The PDK used here is ASAP7 with modified .lib files: the timing, capacitance and power values were changed, while the .lef, .gds and wire RC files are unchanged. All results below are for the modified .lib, and differ from what the original PDK gives.

<file path="src/rtl/instr_fetch_unit.sv">
// Non-pipelined instruction fetch: one request per instruction, the fetched word held for decode
// until it is accepted; the next PC is either sequential or the redirect target.
module instr_fetch_unit #(
    parameter logic [31:0] RESET_PC = 32'h0000_0000
) (
    input  logic        clk,
    input  logic        rst_n,
    output logic        imem_req,
    output logic [31:0] imem_addr,
    input  logic        imem_ack,
    input  logic [31:0] imem_rdata,
    output logic [31:0] instr,
    output logic [5:0]  opcode,
    output logic        instr_valid,
    input  logic        instr_ready,
    input  logic        redirect,
    input  logic [31:0] redirect_target,
    output logic [31:0] pc,
    output logic [31:0] pc_plus4
);

    typedef enum logic [1:0] {
        IDLE  = 2'b00,
        FETCH = 2'b01,
        VALID = 2'b10
    } state_t;

    localparam logic [31:0] WORD_MASK = 32'hFFFF_FFFC;

    state_t      state_q, state_d;
    logic [31:0] pc_q, pc_d;
    logic [31:0] instr_q, instr_d;
    logic [31:0] seq_pc;
    logic        fetch_done;
    logic        accept;

    // Outputs depend only on registered state, so imem_* never reaches decode combinationally.
    assign seq_pc     = pc_q + 32'd4;
    assign fetch_done = (state_q == FETCH) && imem_ack;
    assign accept     = (state_q == VALID) && instr_ready;

    always_comb begin
        state_d = state_q;
        pc_d    = pc_q;
        instr_d = instr_q;
        case (state_q)
            IDLE: begin
                state_d = FETCH;
            end
            FETCH: begin
                if (fetch_done) begin
                    instr_d = imem_rdata;
                    state_d = VALID;
                end
            end
            VALID: begin
                if (accept) begin
                    pc_d    = redirect ? (redirect_target & WORD_MASK) : seq_pc;
                    state_d = FETCH;
                end
            end
            default: begin
                state_d = IDLE;
            end
        endcase
    end

    always_ff @(posedge clk or negedge rst_n) begin
        if (!rst_n) begin
            state_q <= IDLE;
            pc_q    <= RESET_PC;
            instr_q <= 32'h0;
        end else begin
            state_q <= state_d;
            pc_q    <= pc_d;
            instr_q <= instr_d;
        end
    end

    assign imem_req    = (state_q == FETCH);
    assign imem_addr   = pc_q;
    assign instr       = instr_q;
    assign opcode      = instr_q[31:26];
    assign instr_valid = (state_q == VALID);
    assign pc          = pc_q;
    assign pc_plus4    = seq_pc;

endmodule

</file>
<file path="config.mk">
export PLATFORM = asap7
export DESIGN_NAME = instr_fetch_unit
export DESIGN_NICKNAME = d
export VERILOG_FILES = /design/src/rtl/instr_fetch_unit.sv
export SDC_FILE = /design/constraint.sdc
export NUM_CORES = 1
export LEC_CHECK = 0
export BC_NLDM_LIB_FILES = /design/modified/asap7sc7p5t_AO_RVT_FF_nldm_211120.lib /design/modified/asap7sc7p5t_INVBUF_RVT_FF_nldm_220122.lib /design/modified/asap7sc7p5t_OA_RVT_FF_nldm_211120.lib /design/modified/asap7sc7p5t_SIMPLE_RVT_FF_nldm_211120.lib /design/modified/asap7sc7p5t_SEQ_RVT_FF_nldm_220123.lib
export BUFFER_PORTS_ARGS = -buffer_cell BUFx2_ASAP7_75t_R
export CAP_MARGIN = 0
export CORE_ASPECT_RATIO = 0.75
export CORE_UTILIZATION = 49
export CORNER = BC
export CTS_CLUSTER_SIZE = 20
export DETAILED_ROUTE_END_ITERATION = 8
export PLACE_DENSITY = 0.82
export SLEW_MARGIN = 5
export SYNTH_ARGS = -nofsm -noshare
export SYNTH_HDL_FRONTEND = slang
export SYNTH_SLANG_ARGS = --single-unit
</file>
<file path="constraint.sdc">
# times in ps, capacitances in fF
create_clock -name clk -period 493 [get_ports clk]
set_clock_uncertainty 20 [all_clocks]
set_input_delay 24.65 -clock clk [delete_from_list [all_inputs] [get_ports clk]]
set_output_delay 24.65 -clock clk [all_outputs]
set_load 0.5 [all_outputs]
</file>
<file path="asap7_excerpts/config.mk">
# From asap7/config.mk (excerpt)
# The design's config.mk overrides what is set with ?=.
export DONT_USE_CELLS          = *x1p*_ASAP7* *xp*_ASAP7*
export DONT_USE_CELLS          += SDF* ICG*
export PLACE_DENSITY ?= 0.60
export MIN_ROUTING_LAYER       ?= M2
export MIN_CLK_ROUTING_LAYER   ?= M4
export MAX_ROUTING_LAYER       ?= M7
</file>
<file path="asap7_excerpts/tech.lef">
# From asap7/lef/asap7_tech_1x_201209.lef (excerpt)
LAYER M1
  TYPE ROUTING ;
  DIRECTION VERTICAL ;
  PITCH 0.036 ;
  WIDTH 0.018 ;
END M1
LAYER M2
  TYPE ROUTING ;
  DIRECTION HORIZONTAL ;
  WIDTH 0.018 ;
  PITCH 0.045 0.036 ;
END M2
LAYER M3
  TYPE ROUTING ;
  DIRECTION VERTICAL ;
  PITCH 0.036 ;
  WIDTH 0.018 ;
END M3
LAYER M4
  TYPE ROUTING ;
  DIRECTION HORIZONTAL ;
  PITCH 0.048 ;
  WIDTH 0.024 ;
END M4
LAYER M5
  TYPE ROUTING ;
  DIRECTION VERTICAL ;
  PITCH 0.048 ;
  WIDTH 0.024 ;
END M5
LAYER M6
  TYPE ROUTING ;
  DIRECTION HORIZONTAL ;
  PITCH 0.064 ;
  WIDTH 0.032 ;
END M6
LAYER M7
  TYPE ROUTING ;
  DIRECTION VERTICAL ;
  PITCH 0.064 ;
  WIDTH 0.032 ;
  TYPE ROUTING ;
  DIRECTION VERTICAL ;
END M7
# From asap7/lef/asap7sc7p5t_28_R_1x_220121a.lef (excerpt)
SITE asap7sc7p5t
  CLASS CORE ;
  SIZE 0.054 BY 0.270 ;
END asap7sc7p5t
</file>
<file path="asap7_excerpts/setRC.tcl">
# From asap7/setRC.tcl (excerpt)
# kohm/um and fF/um, for estimates until the routed wires are extracted.
set_layer_rc -layer M2 -resistance 4.62311E-02 -capacitance 1.84542E-01
set_layer_rc -layer M3 -resistance 3.63251E-02 -capacitance 1.53955E-01
set_layer_rc -layer M4 -resistance 2.03083E-02 -capacitance 1.89434E-01
set_layer_rc -layer M5 -resistance 1.93005E-02 -capacitance 1.71593E-01
set_layer_rc -layer M6 -resistance 1.18619E-02 -capacitance 1.76146E-01
set_layer_rc -layer M7 -resistance 1.25311E-02 -capacitance 1.47030E-01
set_wire_rc -signal -resistance 3.23151E-02 -capacitance 1.73323E-01
set_wire_rc -clock -resistance 5.13971E-02 -capacitance 1.44549E-01
</file>
<file path="asap7_excerpts/modified/cells.lib">
/* Modified .lib (not the original ASAP7 values) */
/* An excerpt, not the whole library; the values are the modified ones that the flow read. It holds,
   for a selection of cell families, the type with the most total area after synthesis (run 1). It
   also covers part of the worst setup path after layout (run 1). Some of that path's arcs have
   their delay table, with only the index points near the path's slews and loads. Further tables are
   examples, with their first few index points only. All files have the units and conditions of the
   first. Everything else is left out. */
/* /design/modified/asap7sc7p5t_AO_RVT_FF_nldm_211120.lib (modified) */
library (asap7sc7p5t_AO_RVT_FF_nldm_211120) {
  delay_model : table_lookup;
  capacitive_load_unit (1,ff);
  leakage_power_unit : "1pW";
  time_unit : "1ps";
  voltage_unit : "1V";
  nom_voltage : 0.77;
  lu_table_template (delay_template_7x7_x1) {
    variable_1 : input_net_transition;
    variable_2 : total_output_net_capacitance;
  }
  power_lut_template (power_template_7x7_x1) {
    variable_1 : input_transition_time;
    variable_2 : total_output_net_capacitance;
  }
  cell (AO21x1_ASAP7_75t_R) {
    area : 0.08748;
    leakage_power () {
      value : 109.08;
    }
    pin (Y) {
      direction : output;
      function : "(A1 * A2) + (B)";
      max_capacitance : 46.08;
      timing () {
        related_pin : "A1";
        timing_sense : positive_unate;
        timing_type : combinational;
        cell_rise (delay_template_7x7_x1) {
          index_1 ("5, 10");
          index_2 ("0.72, 1.44, 2.88");
          values ( \
            "17.7199, 20.9889, 26.844", \
            "18.9816, 22.2559, 28.1033" \
          );
        }
      }
      internal_power () {
        related_pin : "B";
        when : "(!A1 * !A2)";
        rise_power (power_template_7x7_x1) {
          index_1 ("5, 10, 20");
          index_2 ("0.72, 1.44, 2.88");
          values ( \
            "0.16816, 0.176071, 0.182932", \
            "0.160086, 0.166595, 0.173696", \
            "0.155358, 0.161259, 0.168758" \
          );
        }
      }
    }
    pin (A1) {
      direction : input;
      capacitance : 0.570407;
    }
    pin (A2) {
      direction : input;
      capacitance : 0.583439;
    }
    pin (B) {
      direction : input;
      capacitance : 0.583706;
    }
  }
}
/* /design/modified/asap7sc7p5t_INVBUF_RVT_FF_nldm_220122.lib (modified) */
library (asap7sc7p5t_INVBUF_RVT_FF_nldm_211120) {
  lu_table_template (delay_template_7x7_x1) {
    variable_1 : input_net_transition;
    variable_2 : total_output_net_capacitance;
  }
  power_lut_template (power_template_7x7_x1) {
    variable_1 : input_transition_time;
    variable_2 : total_output_net_capacitance;
  }
  cell (BUFx2_ASAP7_75t_R) {
    area : 0.0729;
    leakage_power () {
      value : 100.025;
    }
    pin (Y) {
      direction : output;
      function : "A";
      max_capacitance : 92.16;
      timing () {
        related_pin : "A";
        timing_sense : positive_unate;
        timing_type : combinational;
        cell_rise (delay_template_7x7_x1) {
          index_1 ("5, 10");
          index_2 ("1.44, 2.88");
          values ( \
            "11.5497, 13.6312", \
            "12.9375, 15.0137" \
          );
        }
      }
      internal_power () {
        related_pin : "A";
        rise_power (power_template_7x7_x1) {
          index_1 ("5, 10");
          index_2 ("1.44, 2.88, 5.76");
          values ( \
            "0.263609, 0.275639, 0.288407", \
            "0.255719, 0.266194, 0.278349" \
          );
        }
      }
    }
    pin (A) {
      direction : input;
      capacitance : 0.571272;
    }
  }
  cell (INVx1_ASAP7_75t_R) {
    area : 0.04374;
    leakage_power () {
      value : 33.2685;
    }
    pin (Y) {
      direction : output;
      function : "!A";
      max_capacitance : 46.08;
      timing () {
        related_pin : "A";
        timing_sense : negative_unate;
        timing_type : combinational;
        cell_rise (delay_template_7x7_x1) {
          index_1 ("5, 10");
          index_2 ("0.72, 1.44");
          values ( \
            "4.73622, 6.5371", \
            "6.08402, 8.07062" \
          );
        }
      }
    }
    pin (A) {
      direction : input;
      capacitance : 0.560647;
    }
  }
}
/* /design/modified/asap7sc7p5t_OA_RVT_FF_nldm_211120.lib (modified) */
library (asap7sc7p5t_OA_RVT_FF_nldm_211120) {
  lu_table_template (delay_template_7x7_x1) {
    variable_1 : input_net_transition;
    variable_2 : total_output_net_capacitance;
  }
  cell (OA21x2_ASAP7_75t_R) {
    area : 0.10206;
    leakage_power () {
      value : 190.613;
    }
    pin (Y) {
      direction : output;
      function : "(A1 * B) + (A2 * B)";
      max_capacitance : 92.16;
    }
    pin (A1) {
      direction : input;
      capacitance : 0.704927;
    }
    pin (A2) {
      direction : input;
      capacitance : 0.739279;
    }
    pin (B) {
      direction : input;
      capacitance : 0.725406;
    }
  }
  cell (OAI21x1_ASAP7_75t_R) {
    area : 0.11664;
    pin (Y) {
      direction : output;
      function : "(!A1 * !A2) + (!B)";
      max_capacitance : 46.08;
      timing () {
        related_pin : "A2";
        timing_sense : negative_unate;
        timing_type : combinational;
        cell_rise (delay_template_7x7_x1) {
          index_1 ("20, 40, 80");
          index_2 ("0.72, 1.44, 2.88, 5.76");
          values ( \
            "14.9774, 18.0449, 23.7004, 34.1041", \
            "18.7101, 22.4559, 29.0086, 40.5995", \
            "24.2906, 28.9305, 37.0152, 50.899" \
          );
        }
      }
    }
    pin (A1) {
      direction : input;
      capacitance : 1.4127;
    }
    pin (A2) {
      direction : input;
      capacitance : 1.22997;
    }
    pin (B) {
      direction : input;
      capacitance : 1.57193;
    }
  }
}
/* /design/modified/asap7sc7p5t_SIMPLE_RVT_FF_nldm_211120.lib (modified) */
library (asap7sc7p5t_SIMPLE_RVT_FF_nldm_250407) {
  lu_table_template (delay_template_7x7) {
    variable_1 : input_net_transition;
    variable_2 : total_output_net_capacitance;
  }
  cell (AND2x2_ASAP7_75t_R) {
    area : 0.08748;
    cell_leakage_power : 74.0255;
    leakage_power () {
      value : 74.0255;
    }
    pin (Y) {
      direction : output;
      function : "(A * B)";
      max_capacitance : 92.16;
      timing () {
        related_pin : "B";
        timing_sense : positive_unate;
        timing_type : combinational;
        cell_rise (delay_template_7x7) {
          index_1 ("20, 40");
          index_2 ("1.44, 2.88");
          values ( \
            "21.1016, 23.9257", \
            "25.086, 27.9672" \
          );
        }
      }
    }
    pin (A) {
      direction : input;
      capacitance : 0.475043;
    }
    pin (B) {
      direction : input;
      capacitance : 0.484689;
    }
  }
  cell (NAND2x1_ASAP7_75t_R) {
    area : 0.08748;
    cell_leakage_power : 118.297;
    leakage_power () {
      value : 118.297;
    }
    pin (Y) {
      direction : output;
      function : "(!A) + (!B)";
      max_capacitance : 46.08;
      timing () {
        related_pin : "A";
        timing_sense : negative_unate;
        timing_type : combinational;
        cell_rise (delay_template_7x7) {
          index_1 ("5, 10, 20");
          index_2 ("0.72, 1.44, 2.88");
          values ( \
            "6.66925, 8.39119, 11.7384", \
            "8.07882, 9.81105, 13.181", \
            "10.5731, 12.6342, 16.137" \
          );
        }
      }
    }
    pin (A) {
      direction : input;
      capacitance : 0.927923;
    }
    pin (B) {
      direction : input;
      capacitance : 0.929273;
    }
  }
  cell (NOR2x1_ASAP7_75t_R) {
    area : 0.08748;
    cell_leakage_power : 40.8269;
    leakage_power () {
      value : 40.8269;
    }
    pin (Y) {
      direction : output;
      function : "(!A * !B)";
      max_capacitance : 46.08;
      timing () {
        related_pin : "A";
        timing_sense : negative_unate;
        timing_type : combinational;
        cell_rise (delay_template_7x7) {
          index_1 ("5, 10");
          index_2 ("0.72, 1.44");
          values ( \
            "8.16867, 10.443", \
            "9.63594, 11.9828" \
          );
        }
      }
    }
    pin (A) {
      direction : input;
      capacitance : 1.04586;
    }
    pin (B) {
      direction : input;
      capacitance : 1.06002;
    }
  }
  cell (OR3x2_ASAP7_75t_R) {
    area : 0.10206;
    pin (Y) {
      direction : output;
      function : "(A) + (B) + (C)";
      max_capacitance : 92.16;
      timing () {
        related_pin : "A";
        timing_sense : positive_unate;
        timing_type : combinational;
        cell_fall (delay_template_7x7) {
          index_1 ("20, 40, 80");
          index_2 ("11.52, 23.04");
          values ( \
            "67.772, 90.4912", \
            "76.6557, 99.3757", \
            "90.065, 113.132" \
          );
        }
      }
    }
    pin (A) {
      direction : input;
      capacitance : 0.556385;
    }
    pin (B) {
      direction : input;
      capacitance : 0.521164;
    }
    pin (C) {
      direction : input;
      capacitance : 0.546897;
    }
  }
  cell (OR4x1_ASAP7_75t_R) {
    area : 0.10206;
    cell_leakage_power : 96.9719;
    leakage_power () {
      value : 96.9719;
    }
    pin (Y) {
      direction : output;
      function : "(A) + (B) + (C) + (D)";
      max_capacitance : 46.08;
    }
    pin (A) {
      direction : input;
      capacitance : 0.558391;
    }
    pin (B) {
      direction : input;
      capacitance : 0.521598;
    }
    pin (C) {
      direction : input;
      capacitance : 0.520484;
    }
    pin (D) {
      direction : input;
      capacitance : 0.535877;
    }
  }
  cell (TIEHIx1_ASAP7_75t_R) {
    area : 0.04374;
    cell_leakage_power : 0.812955;
    leakage_power () {
      value : 0.812955;
    }
    pin (H) {
      direction : output;
      function : "1";
    }
  }
  cell (XNOR2x2_ASAP7_75t_R) {
    area : 0.16038;
    cell_leakage_power : 157.452;
    leakage_power () {
      value : 157.452;
    }
    pin (Y) {
      direction : output;
      function : "(A * B) + (!A * !B)";
      max_capacitance : 92.16;
      timing () {
        related_pin : "A";
        timing_sense : non_unate;
        timing_type : combinational;
        cell_rise (delay_template_7x7) {
          index_1 ("5, 10, 20");
          index_2 ("1.44, 2.88, 5.76");
          values ( \
            "17.625, 19.5523, 23.0125", \
            "18.6071, 20.539, 23.9957", \
            "20.326, 22.2554, 25.721" \
          );
        }
      }
    }
    pin (A) {
      direction : input;
      capacitance : 1.02813;
    }
    pin (B) {
      direction : input;
      capacitance : 0.963623;
    }
  }
}
/* /design/modified/asap7sc7p5t_SEQ_RVT_FF_nldm_220123.lib (modified) */
library (asap7sc7p5t_SEQ_RVT_FF_nldm_220123) {
  lu_table_template (delay_template_7x7) {
    variable_1 : input_net_transition;
    variable_2 : total_output_net_capacitance;
  }
  power_lut_template (passive_power_template_7x1) {
    variable_1 : input_transition_time;
  }
  cell (DFFASRHQNx1_ASAP7_75t_R) {
    area : 0.37908;
    leakage_power () {
      value : 259.313;
    }
    pin (QN) {
      direction : output;
      function : "IQN";
      max_capacitance : 46.08;
      timing () {
        related_pin : "CLK";
        timing_sense : non_unate;
        timing_type : rising_edge;
        cell_fall (delay_template_7x7) {
          index_1 ("10, 20");
          index_2 ("2.88, 5.76, 11.52");
          values ( \
            "64.7146, 77.6194, 98.4365", \
            "68.4728, 81.3782, 102.192" \
          );
        }
      }
    }
    pin (CLK) {
      direction : input;
      capacitance : 0.477994;
      internal_power () {
        when : "(!D * !RESETN * !SETN * !QN)";
        rise_power (passive_power_template_7x1) {
          index_1 ("5, 10, 20");
          values ( \
            "0.257565, 0.253838, 0.250228" \
          );
        }
      }
    }
    pin (D) {
      direction : input;
      capacitance : 0.592258;
    }
    pin (RESETN) {
      direction : input;
      capacitance : 0.762764;
    }
    pin (SETN) {
      direction : input;
      capacitance : 1.10624;
    }
    ff (IQN,IQNN) {
      clear : "!SETN";
      clocked_on : "CLK";
      next_state : "!D";
      preset : "!RESETN";
    }
  }
}
</file>
The following results are with the modified .lib, not the original.
# The excerpt's cells in the synthesized netlist (run 1)
# synth_cell_usage
lib_cell,count,total_area_um2
DFFASRHQNx1,64,24.261
AO21x1,59,5.161
BUFx2,67,4.884
INVx1,75,3.280
NOR2x1,36,3.149
XNOR2x2,17,2.726
AND2x2,27,2.362
OA21x2,21,2.143
OR4x1,17,1.735
NAND2x1,9,0.787
OAI21x1,3,0.350
OR3x2,1,0.102
TIEHIx1,1,0.044
other types (19),73,8.136
total,470,59.122

# Slew, load and delay along the final worst setup path (run 1)
# With extracted wires. A load is pins plus wire; the timer also models wire resistance, so a delay can differ from the table's value at that load.
# layout_path_start
kind,register to output
launch_clock_arrival_ps,40.1
# layout_arcs
lib_cell,arc,edge_in_out,wire_delay_in_ps,input_transition_ps,fanout,output_load_fF,arc_delay_ps
DFFASRHQNx1,CLK->QN,rise->fall,0.0,14.2,8,5.71,78.6
OR4x2,A->Y,fall->fall,0.5,55.6,5,3.60,72.2
OR3x2,A->Y,fall->fall,0.5,30.0,16,15.58,77.8
OR3x1,A->Y,fall->fall,4.3,78.8,3,3.22,65.4
OAI21x1,A2->Y,fall->rise,0.2,35.8,2,1.60,22.2
AND2x2,B->Y,rise->rise,0.2,33.4,1,0.77,22.4
BUFx2,A->Y,rise->rise,0.1,7.9,1,0.80,11.4
# layout_capture
t_arrival_ps,395.9
t_required_ps,448.3
slack_ps,52.4

The following results are with the modified .lib, not the original.
==> metrics.cfg, run 1 <==
[detailed_routing]
vias = 5548
drc = 0
wl_per_cell_um = 1.86
antenna_left = 0
drt_iter0_drc = 126
route.final.wire_length_um = 1630
drt-pass1-iter-count = 4
viasPerCell = 6.33

[clock_tree]
clock_latency_ps = 41
tritoncts = built
cts.sinks = 64
postCtsResizedCells = 0
clockBufferDepth = 2
numCtsBuffers = 9
clockRootBuffer = BUFx4
h-tree-depth = 3
clk_pin_slew_ps = 15

[sta]
relSlewSlack = 0.307
fin_crit_sh = 0.894
min_period_ps = 441
fmax_ghz = 2.27
setup_viol = 0
finalMaxSlewViolations = 0
tightest_slew_ps = 222
rsz0062_at_grt = no
fin_tns_setup_ps = 0
timing_hold_violations_final = 0

[setup_path]
crit_slowest_cell = DFFASRHQNx1
crit_fanout = 16
cp-end-kind = primary output
r2r_setup_slack_ps = 97
path_cells = OR4x2, OR3x2, OR3x1, OAI21x1, AND2x2, BUFx2
crit_required_ps = 448
crit_type = reg2out
crit_path_start_kind = register
max_stage_delay_ps = 79
crit_arrival_ps = 396

[synthesis]
yosysSeqAreaShare = 0.410
synthFlopType = DFFASRHQNx1
yosysTopAreaCell = DFFASRHQNx1
avgSynthCellArea_um2 = 0.126
synth_cell_type_count = 32
yosysWarnings = 1
synthTopCellsByArea = DFFASRHQNx1 41%, AO21x1 8.7%, BUFx2 8.3%, INVx1 5.5%, NOR2x1 5.3%
synth_cells = 470
ys_ff_latch = 64
syn_area_um2 = 59.1
synth_top_area_share = 0.410
synth_most_common_cell = INVx1
synthArstFlopShare = 1.00
netlist_top_cells_count = 75 x INVx1, 67 x BUFx2, 64 x DFFASRHQNx1

[place]
place_congestion = 0.553
numPortBuffers = 196
dpl.hpwl_um = 1140

[global_routing]
grt_pass1_vias = 5452
grt_pass1_wl_um = 2570
grt_max_degree = 66
grt_use_total = 0.117
grt-ovfl-total = 0

[status]
outcome = complete, no violations

[floorplanning]
ios = 205
dieHeight_um = 11.5
design.die.area_um2 = 169
placementRows = 34
die_w_um = 14.7
initial_core_util = 0.510
core_area_um2 = 116

[layout]
syn_to_final_growth_pct = 43.1
n_antenna_cell = 0
final_nets = 872
fin_util = 0.729
fillers = 620
drive_above_1_share = 0.512

[power_and_ir_drop]
powerDensity_nw_per_um2 = 15600
irDropWorstVdd_uv = 3760
cellLeakagePower_nw = 51.5

[run]
max-cap-violations = 0

[hold_path]
hold_class = in2reg

[stage by stage]
| stage | worst slack, ps | area (µm²) | total power (W) | std cells | hold slack, ps |
|---|---|---|---|---|---|
| 4_1_cts | 57.1 | 84.5 | 0.00132 | 875 | 0.468 |
| 6_report | 52.4 | 84.6 | 0.00132 | 876 | 1.50 |
| 5_1_grt | 42.5 | 84.6 | 0.00137 | 876 | 0.222 |
| 3_3_place_gp | 106 | 73.7 | 0.00106 | 737 | 21.1 |
| 2_1_floorplan | 153 | 62.1 | 0.000819 | 538 | -18.0 |
| 3_5_place_dp | 104 | 73.7 | 0.00107 | 737 | 21.6 |
[placed cells by master, fill, tap and decap left out, types with 18 or more instances in the layout]
cell and n:
BUFx2 319, INVx1 76, DFFASRHQNx1 64, TIEHIx1 64, AO21x1 59, NOR2x1 36, AND2x2 27, OA21x2 21
OR3x1 18
[report_power, final]
group	internal, W	switching, W
clock	0.000104	0.0000705
combinational	0.000506	0.000281
sequential	0.000256	0.000106
[cell type report]
class                           instances  area [µm²]  area share
Multi-Input combinational cell        262        26.6       0.315
Tap cell                               68        1.98      0.0234
Clock inverter                          4       0.321     0.00379
Timing Repair Buffer                  321        23.4       0.277
Tie cell                               70        3.06      0.0362
Inverter                               75        3.28      0.0388
Clock buffer                           12        1.62      0.0191
Sequential cell                        64        24.3       0.287
[logic make-up (layout without fill, tap and decap cells)]
| kind of cell | count (synthesis) | count (layout) | share of synthesized area |
|---|---|---|---|
| buf+inv | 142 | 412 | 0.138 |
| compound gates | 108 | 108 | 0.187 |
| simple gates | 136 | 136 | 0.214 |
| other cells | 2 | 70 | 0.00148 |
| flops | 64 | 64 | 0.410 |
| xor+xnor | 18 | 18 | 0.0488 |
[what timing repair did]
item,4_1_cts,5_1_grt
hold endpoints to repair,112,5
setup buffers,0,0
hold buffers,122,1
[registers in the layout, summed over array words and instances, names as in the netlist]
name	cells
instr	32
state_q	2
imem_addr	30
[metal layers]
layer  GRT usage  vias to the layer above  wire length (µm)
M7             0                        -                 0
M5        0.0568                        0               128
M6             0                        0                 0
M2         0.251                     2867               533
M4        0.0438                      134               207
M3         0.227                      453               760
M1             -                     2094                 -
[final timing paths]
check                           depth (start not counted)       endpoint     startpoint
worst max-delay path                                    6   pc_plus4[23]   imem_addr[2]
worst min-delay path                                    5     state_q[0]       imem_ack
worst max register to register                          5  imem_addr[20]   imem_addr[2]
worst min register to register                          1  imem_addr[30]  imem_addr[30]
max in group asynchronous                               5  imem_addr[27]          rst_n
min in group asynchronous                               4  imem_addr[24]          rst_n
[critical path: cells and delay by family, from the launching register on]
family          cells  cell delay, ps
flops               1              79
compound gates      1              22
buf+inv             1              11
simple gates        4             238
Note: power is estimated with default switching activity, not from simulation.
==> run 2, diff against run 1 <==
--- a/config.mk
+++ b/config.mk
@@ -11,6 +11,7 @@
 export CORE_ASPECT_RATIO = 0.75
 export CORE_UTILIZATION = 49
 export CORNER = BC
+export CTS_BUF_LIST = BUFx8_ASAP7_75t_R
 export CTS_CLUSTER_SIZE = 20
 export DETAILED_ROUTE_END_ITERATION = 8
 export PLACE_DENSITY = 0.82
The following results are with the modified .lib, not the original.
==> run 2 against run 1 <==
Effect of this change: the flow now finishes with violations (negative hold slack); die area unchanged; clock power increased by 3%; sequential share of layout area rose by 1.1 points; critical endpoint unchanged; highest routed layer unchanged.
==> metrics.cfg, run 2 (synthesized netlist as in run 1, its figures left out) <==
[power_and_ir_drop]
powerDensity_nw_per_um2 = 15500
cellLeakagePower_nw = 49.5
irDropWorstVdd_uv = 3640

[place]
dpl.hpwl_um = 1140
dpl_cell_area_um2 = 73.7
post-place-cells = 737
numPortBuffers = 196
place_congestion = 0.553

[clock_tree]
clk_pin_slew_ps = 11
h-tree-depth = 3
clock_latency_ps = 35
postCtsSetupBuffers = 0
numCtsBuffers = 9
clockBufferDepth = 2
tritoncts = built
clockRootBuffer = BUFx8
cts_hold_buf = 78
postCtsResizedCells = 0
cts.sinks = 64

[setup_path]
crit_buf_inv = 1
path_cells = OR4x2, OR3x2, OR3x1, OAI21x1, AND2x2, BUFx2
crit_arrival_ps = 388
crit_type = reg2out
crit_slowest_cell = DFFASRHQNx1
crit_fanout = 16
crit_path_start_kind = register
cp-end-kind = primary output
cp_top_family = simple AND/OR/NAND/NOR gates
crit_required_ps = 448
max_stage_delay_ps = 77

[global_routing]
grt_max_degree = 66
grt_pass1_wl_um = 2470
grt_pass1_vias = 5197
grt-ovfl-total = 0
grt_use_total = 0.113

[layout]
design_area_um2 = 81.5
drive_above_1_share = 0.484
largest_reg_flops = 32
final_common_cell = BUFx2
multi_input_area_um2 = 26.6
n_antenna_cell = 0
finalNonFillerCells = 832
fin_util = 0.703
syn_to_final_growth_pct = 37.9
regArea_um2 = 24.3
final_nets = 828
final_cell_mix = 275 x BUFx2, 76 x INVx1, 64 x DFFASRHQNx1, 64 x TIEHIx1, 59 x AO21x1
fillers = 625

[run]
max-cap-violations = 0

[floorplanning]
design.die.area_um2 = 169
die_w_um = 14.7
dieHeight_um = 11.5
initial_core_util = 0.510
ios = 205
placementRows = 34
core_area_um2 = 116

[hold_path]
hold_class = in2async

[detailed_routing]
antenna_left = 0
drt-pass1-iter-count = 4
drc = 0
viasPerCell = 6.43
drt_iter0_drc = 87
wl_per_cell_um = 1.89
vias = 5348
route.final.wire_length_um = 1570

[sta]
min_period_ps = 433
tightest_slew_ps = 217
fin_crit_sh = 0.879
hold_ws_ps = -1.73
setup_viol = 0
finalMaxSlewViolations = 0
fin_tns_setup_ps = 0
fmax_ghz = 2.31
timing_hold_violations_final = 2
relSlewSlack = 0.321
rsz0062_at_grt = no

[status]
outcome = finished, violations left
violations = negative hold slack

-- run 2: stage by stage --
stage | worst slack [ps] | power (W) | hold WS, ps
final | 59.9 | 0.00126 | -1.73
after CTS | 64.1 | 0.00126 | 0.360
after global placement | 106 | 0.00106 | 21.1
after global routing | 50.6 | 0.00131 | 0.444
after floorplan | 153 | 0.000819 | -18.0
after detailed placement | 104 | 0.00107 | 21.6
-- run 2: routing by layer --
metal | track usage | wire length [µm] | vias to the layer above
M2 | 0.243 | 526 | 2788
M7 | 0 | 0 | -
M5 | 0.0517 | 117 | 0
M3 | 0.217 | 730 | 423
M4 | 0.0448 | 199 | 131
M1 | - | - | 2006
M6 | 0 | 0 | 0
-- run 2: final timing paths --
check / depth (start not counted) / slack (ps) / startpoint / endpoint
max: 6 / 60 / imem_addr[2] / pc_plus4[23]
max reg2reg: 5 / 99 / imem_addr[2] / imem_addr[20]
min reg2reg: 1 / 42 / imem_addr[30] / imem_addr[30]
min: 3 / -2 / rst_n / imem_addr[27]
max in group asynchronous: 3 / 391 / rst_n / instr[30]
min in group clk: 4 / 1 / redirect_target[25] / imem_addr[25]
-- run 2: where the power goes --
group / internal (W) / switching (W)
Clock: 0.000106 / 0.0000752
Combinational: 0.000456 / 0.000266
Sequential: 0.000256 / 0.000105
Total: 0.000818 / 0.000446
-- run 2: worst reg2reg max path, stage delays in order (launching register included) --
cell,delay [ps]
DFFASRHQNx1,77
OR4x2,72
OR3x2,77
OR4x1,76
OR4x1,50
AND3x2,17
-- run 2: cell type report --
type,instances,area share
Clock buffer,9,0.0193
Clock inverter,7,0.00662
Inverter,75,0.0402
Multi-Input combinational cell,262,0.326
Sequential cell,64,0.298
Tap cell,68,0.0243
Tie cell,70,0.0375
Timing Repair Buffer,277,0.248
==> run 3, diff against run 2 <==
--- a/config.mk
+++ b/config.mk
@@ -15,7 +15,7 @@
 export CTS_CLUSTER_SIZE = 20
 export DETAILED_ROUTE_END_ITERATION = 8
 export PLACE_DENSITY = 0.82
-export SLEW_MARGIN = 5
+export SLEW_MARGIN = 10
 export SYNTH_ARGS = -nofsm -noshare
 export SYNTH_HDL_FRONTEND = slang
 export SYNTH_SLANG_ARGS = --single-unit
==> constraint.sdc (replaced) <==
# times in ps, capacitances in fF
create_clock -name clk -period 493 [get_ports clk]
set_clock_uncertainty 20 [all_clocks]
set_input_delay 24.65 -clock clk [delete_from_list [all_inputs] [get_ports clk]]
set_output_delay 24.65 -clock clk [all_outputs]
set_load 1 [all_outputs]
The following results are with the modified .lib, not the original.
==> run 3 against run 2 <==
Effect of this change: the run still ends with negative hold slack unresolved; non-clock buffer count did not move; register-to-register slack barely moved; global-route usage barely moved; first-iteration DRC count rose by 15%; routed wire length rose by 0.64%; hold slack improved by 0.40 ps; critical path type unchanged; design area did not move; highest routed layer unchanged; final cell count did not move; sequential cell count did not move; largest power group unchanged; sequential share of layout area did not move.
==> metrics.cfg, run 3 (synthesized netlist as in run 1, its figures left out) <==
[place]
numPortBuffers = 196
dpl.hpwl_um = 1140
place_congestion = 0.554

[layout]
final_nets = 828
largest_reg_flops = 32
final_common_cell = BUFx2
regArea_um2 = 24.3
syn_to_final_growth_pct = 37.9
final_cell_mix = 275 x BUFx2, 76 x INVx1, 64 x DFFASRHQNx1, 64 x TIEHIx1, 59 x AO21x1
n_antenna_cell = 0
multi_input_area_um2 = 26.6
fillers = 600
drive_above_1_share = 0.484

[detailed_routing]
drc = 0
route.final.wire_length_um = 1580
drt_iter0_drc = 100
antenna_left = 0
wl_per_cell_um = 1.90
drt-pass1-iter-count = 4
viasPerCell = 6.41
vias = 5337

[status]
violations = negative hold slack
outcome = finished, violations left

[setup_path]
r2r_setup_slack_ps = 98
reg2reg_depth = 5
crit_required_ps = 448
cp-end-kind = primary output
timing.rr.end = imem_addr[20]
crit_type = reg2out
crit_fanout = 8
crit_arrival_ps = 386
r2r-start = imem_addr[2]
cp-startpoint = imem_addr[2]
crit_path_start_kind = register

[global_routing]
grt_pass1_wl_um = 2470
grt_max_degree = 66
grt-ovfl-total = 0
grt_pass1_vias = 5233
grt_use_total = 0.113

[power_and_ir_drop]
powerDensity_nw_per_um2 = 16000
irDropWorstVdd_uv = 3910
cellLeakagePower_nw = 49.5

[run]
max-cap-violations = 0

[sta]
fin_crit_sh = 0.873
setup_viol = 0
min_period_ps = 430
finalMaxSlewViolations = 0
hold_ws_ps = -1.33
timing_hold_violations_final = 2
relSlewSlack = 0.297
tightest_slew_ps = 225
rsz0062_at_grt = no
fin_tns_setup_ps = 0
fmax_ghz = 2.32

[floorplanning]
dieHeight_um = 11.5
initial_core_util = 0.510
ios = 205
die_w_um = 14.7
placementRows = 34
design.die.area_um2 = 169
core_area_um2 = 116

[clock_tree]
numCtsBuffers = 9
cts.sinks = 64
clk_pin_slew_ps = 11
postCtsResizedCells = 0
clockRootBuffer = BUFx8
h-tree-depth = 3
tritoncts = built
clock_latency_ps = 36
clockBufferDepth = 2

[hold_path]
hold_class = in2async

==> run 3: cell counts in the layout (fill, tap and decap cells not counted) <==
Identical to the previous run, type by type.
==> run 3: through the flow <==
step / utilization / worst slack [ps] / instances / instance area, µm² / power (W)
floorplan: - / 150 / 538 / 62.1 / 0.000858
global placement: 0.635 / 106 / 737 / 73.7 / 0.00109
detailed placement: 0.635 / 104 / 737 / 73.7 / 0.00111
CTS: 0.702 / 62.8 / 831 / 81.5 / 0.00130
global route: 0.703 / 51.4 / 832 / 81.5 / 0.00135
finish: 0.703 / 62.8 / 832 / 81.5 / 0.00130
==> run 3: final cells by class <==
cell class | count | share of cell area
Multi-Input combinational cell | 262 | 0.326
Sequential cell | 64 | 0.298
Timing Repair Buffer | 277 | 0.248
Inverter | 75 | 0.0402
Tie cell | 70 | 0.0375
Tap cell | 68 | 0.0243
Clock buffer | 9 | 0.0193
Clock inverter | 7 | 0.00662
==> run 3: how the worst max path moves through the flow <==
| stage | depth (start not counted) | slack, ps | end |
|---|---|---|---|
| after global routing | 6 | 51 | pc_plus4[26] |
| final | 6 | 63 | pc_plus4[26] |
| after floorplan | 5 | 150 | imem_addr[20] |
| after detailed placement | 6 | 104 | pc_plus4[26] |
| after CTS | 6 | 63 | pc_plus4[26] |
| after global placement | 5 | 106 | imem_addr[20] |
==> run 3: power breakdown <==
part           switching (W)  internal, W  total, W
sequential          0.000106     0.000256  0.000362
clock              0.0000751     0.000106  0.000181
combinational       0.000302     0.000457  0.000760
==> run 3: timing repair <==
item,CTS,global route
setup buffers,0,0
hold buffers,78,1
endpoints found under the hold margin,67,3
==> run 3: worst max-delay path: stages (launching register included) <==
cell and delay (ps):
DFFASRHQNx1 79, OR4x2 73, OR3x1 65, OR3x1 74, OAI21x1 24, AND2x2 22, BUFx2 12
==> run 3: layer usage <==
metal / up-vias / routed length (µm) / GRT usage / part of all wire
M1: 2006 / - / - / -
M5: 0 / 115 / 0.0520 / 0.073
M6: 0 / 0 / 0 / 0
M4: 134 / 204 / 0.0436 / 0.13
M3: 442 / 731 / 0.217 / 0.46
M2: 2755 / 533 / 0.246 / 0.34
M7: - / 0 / 0 / 0
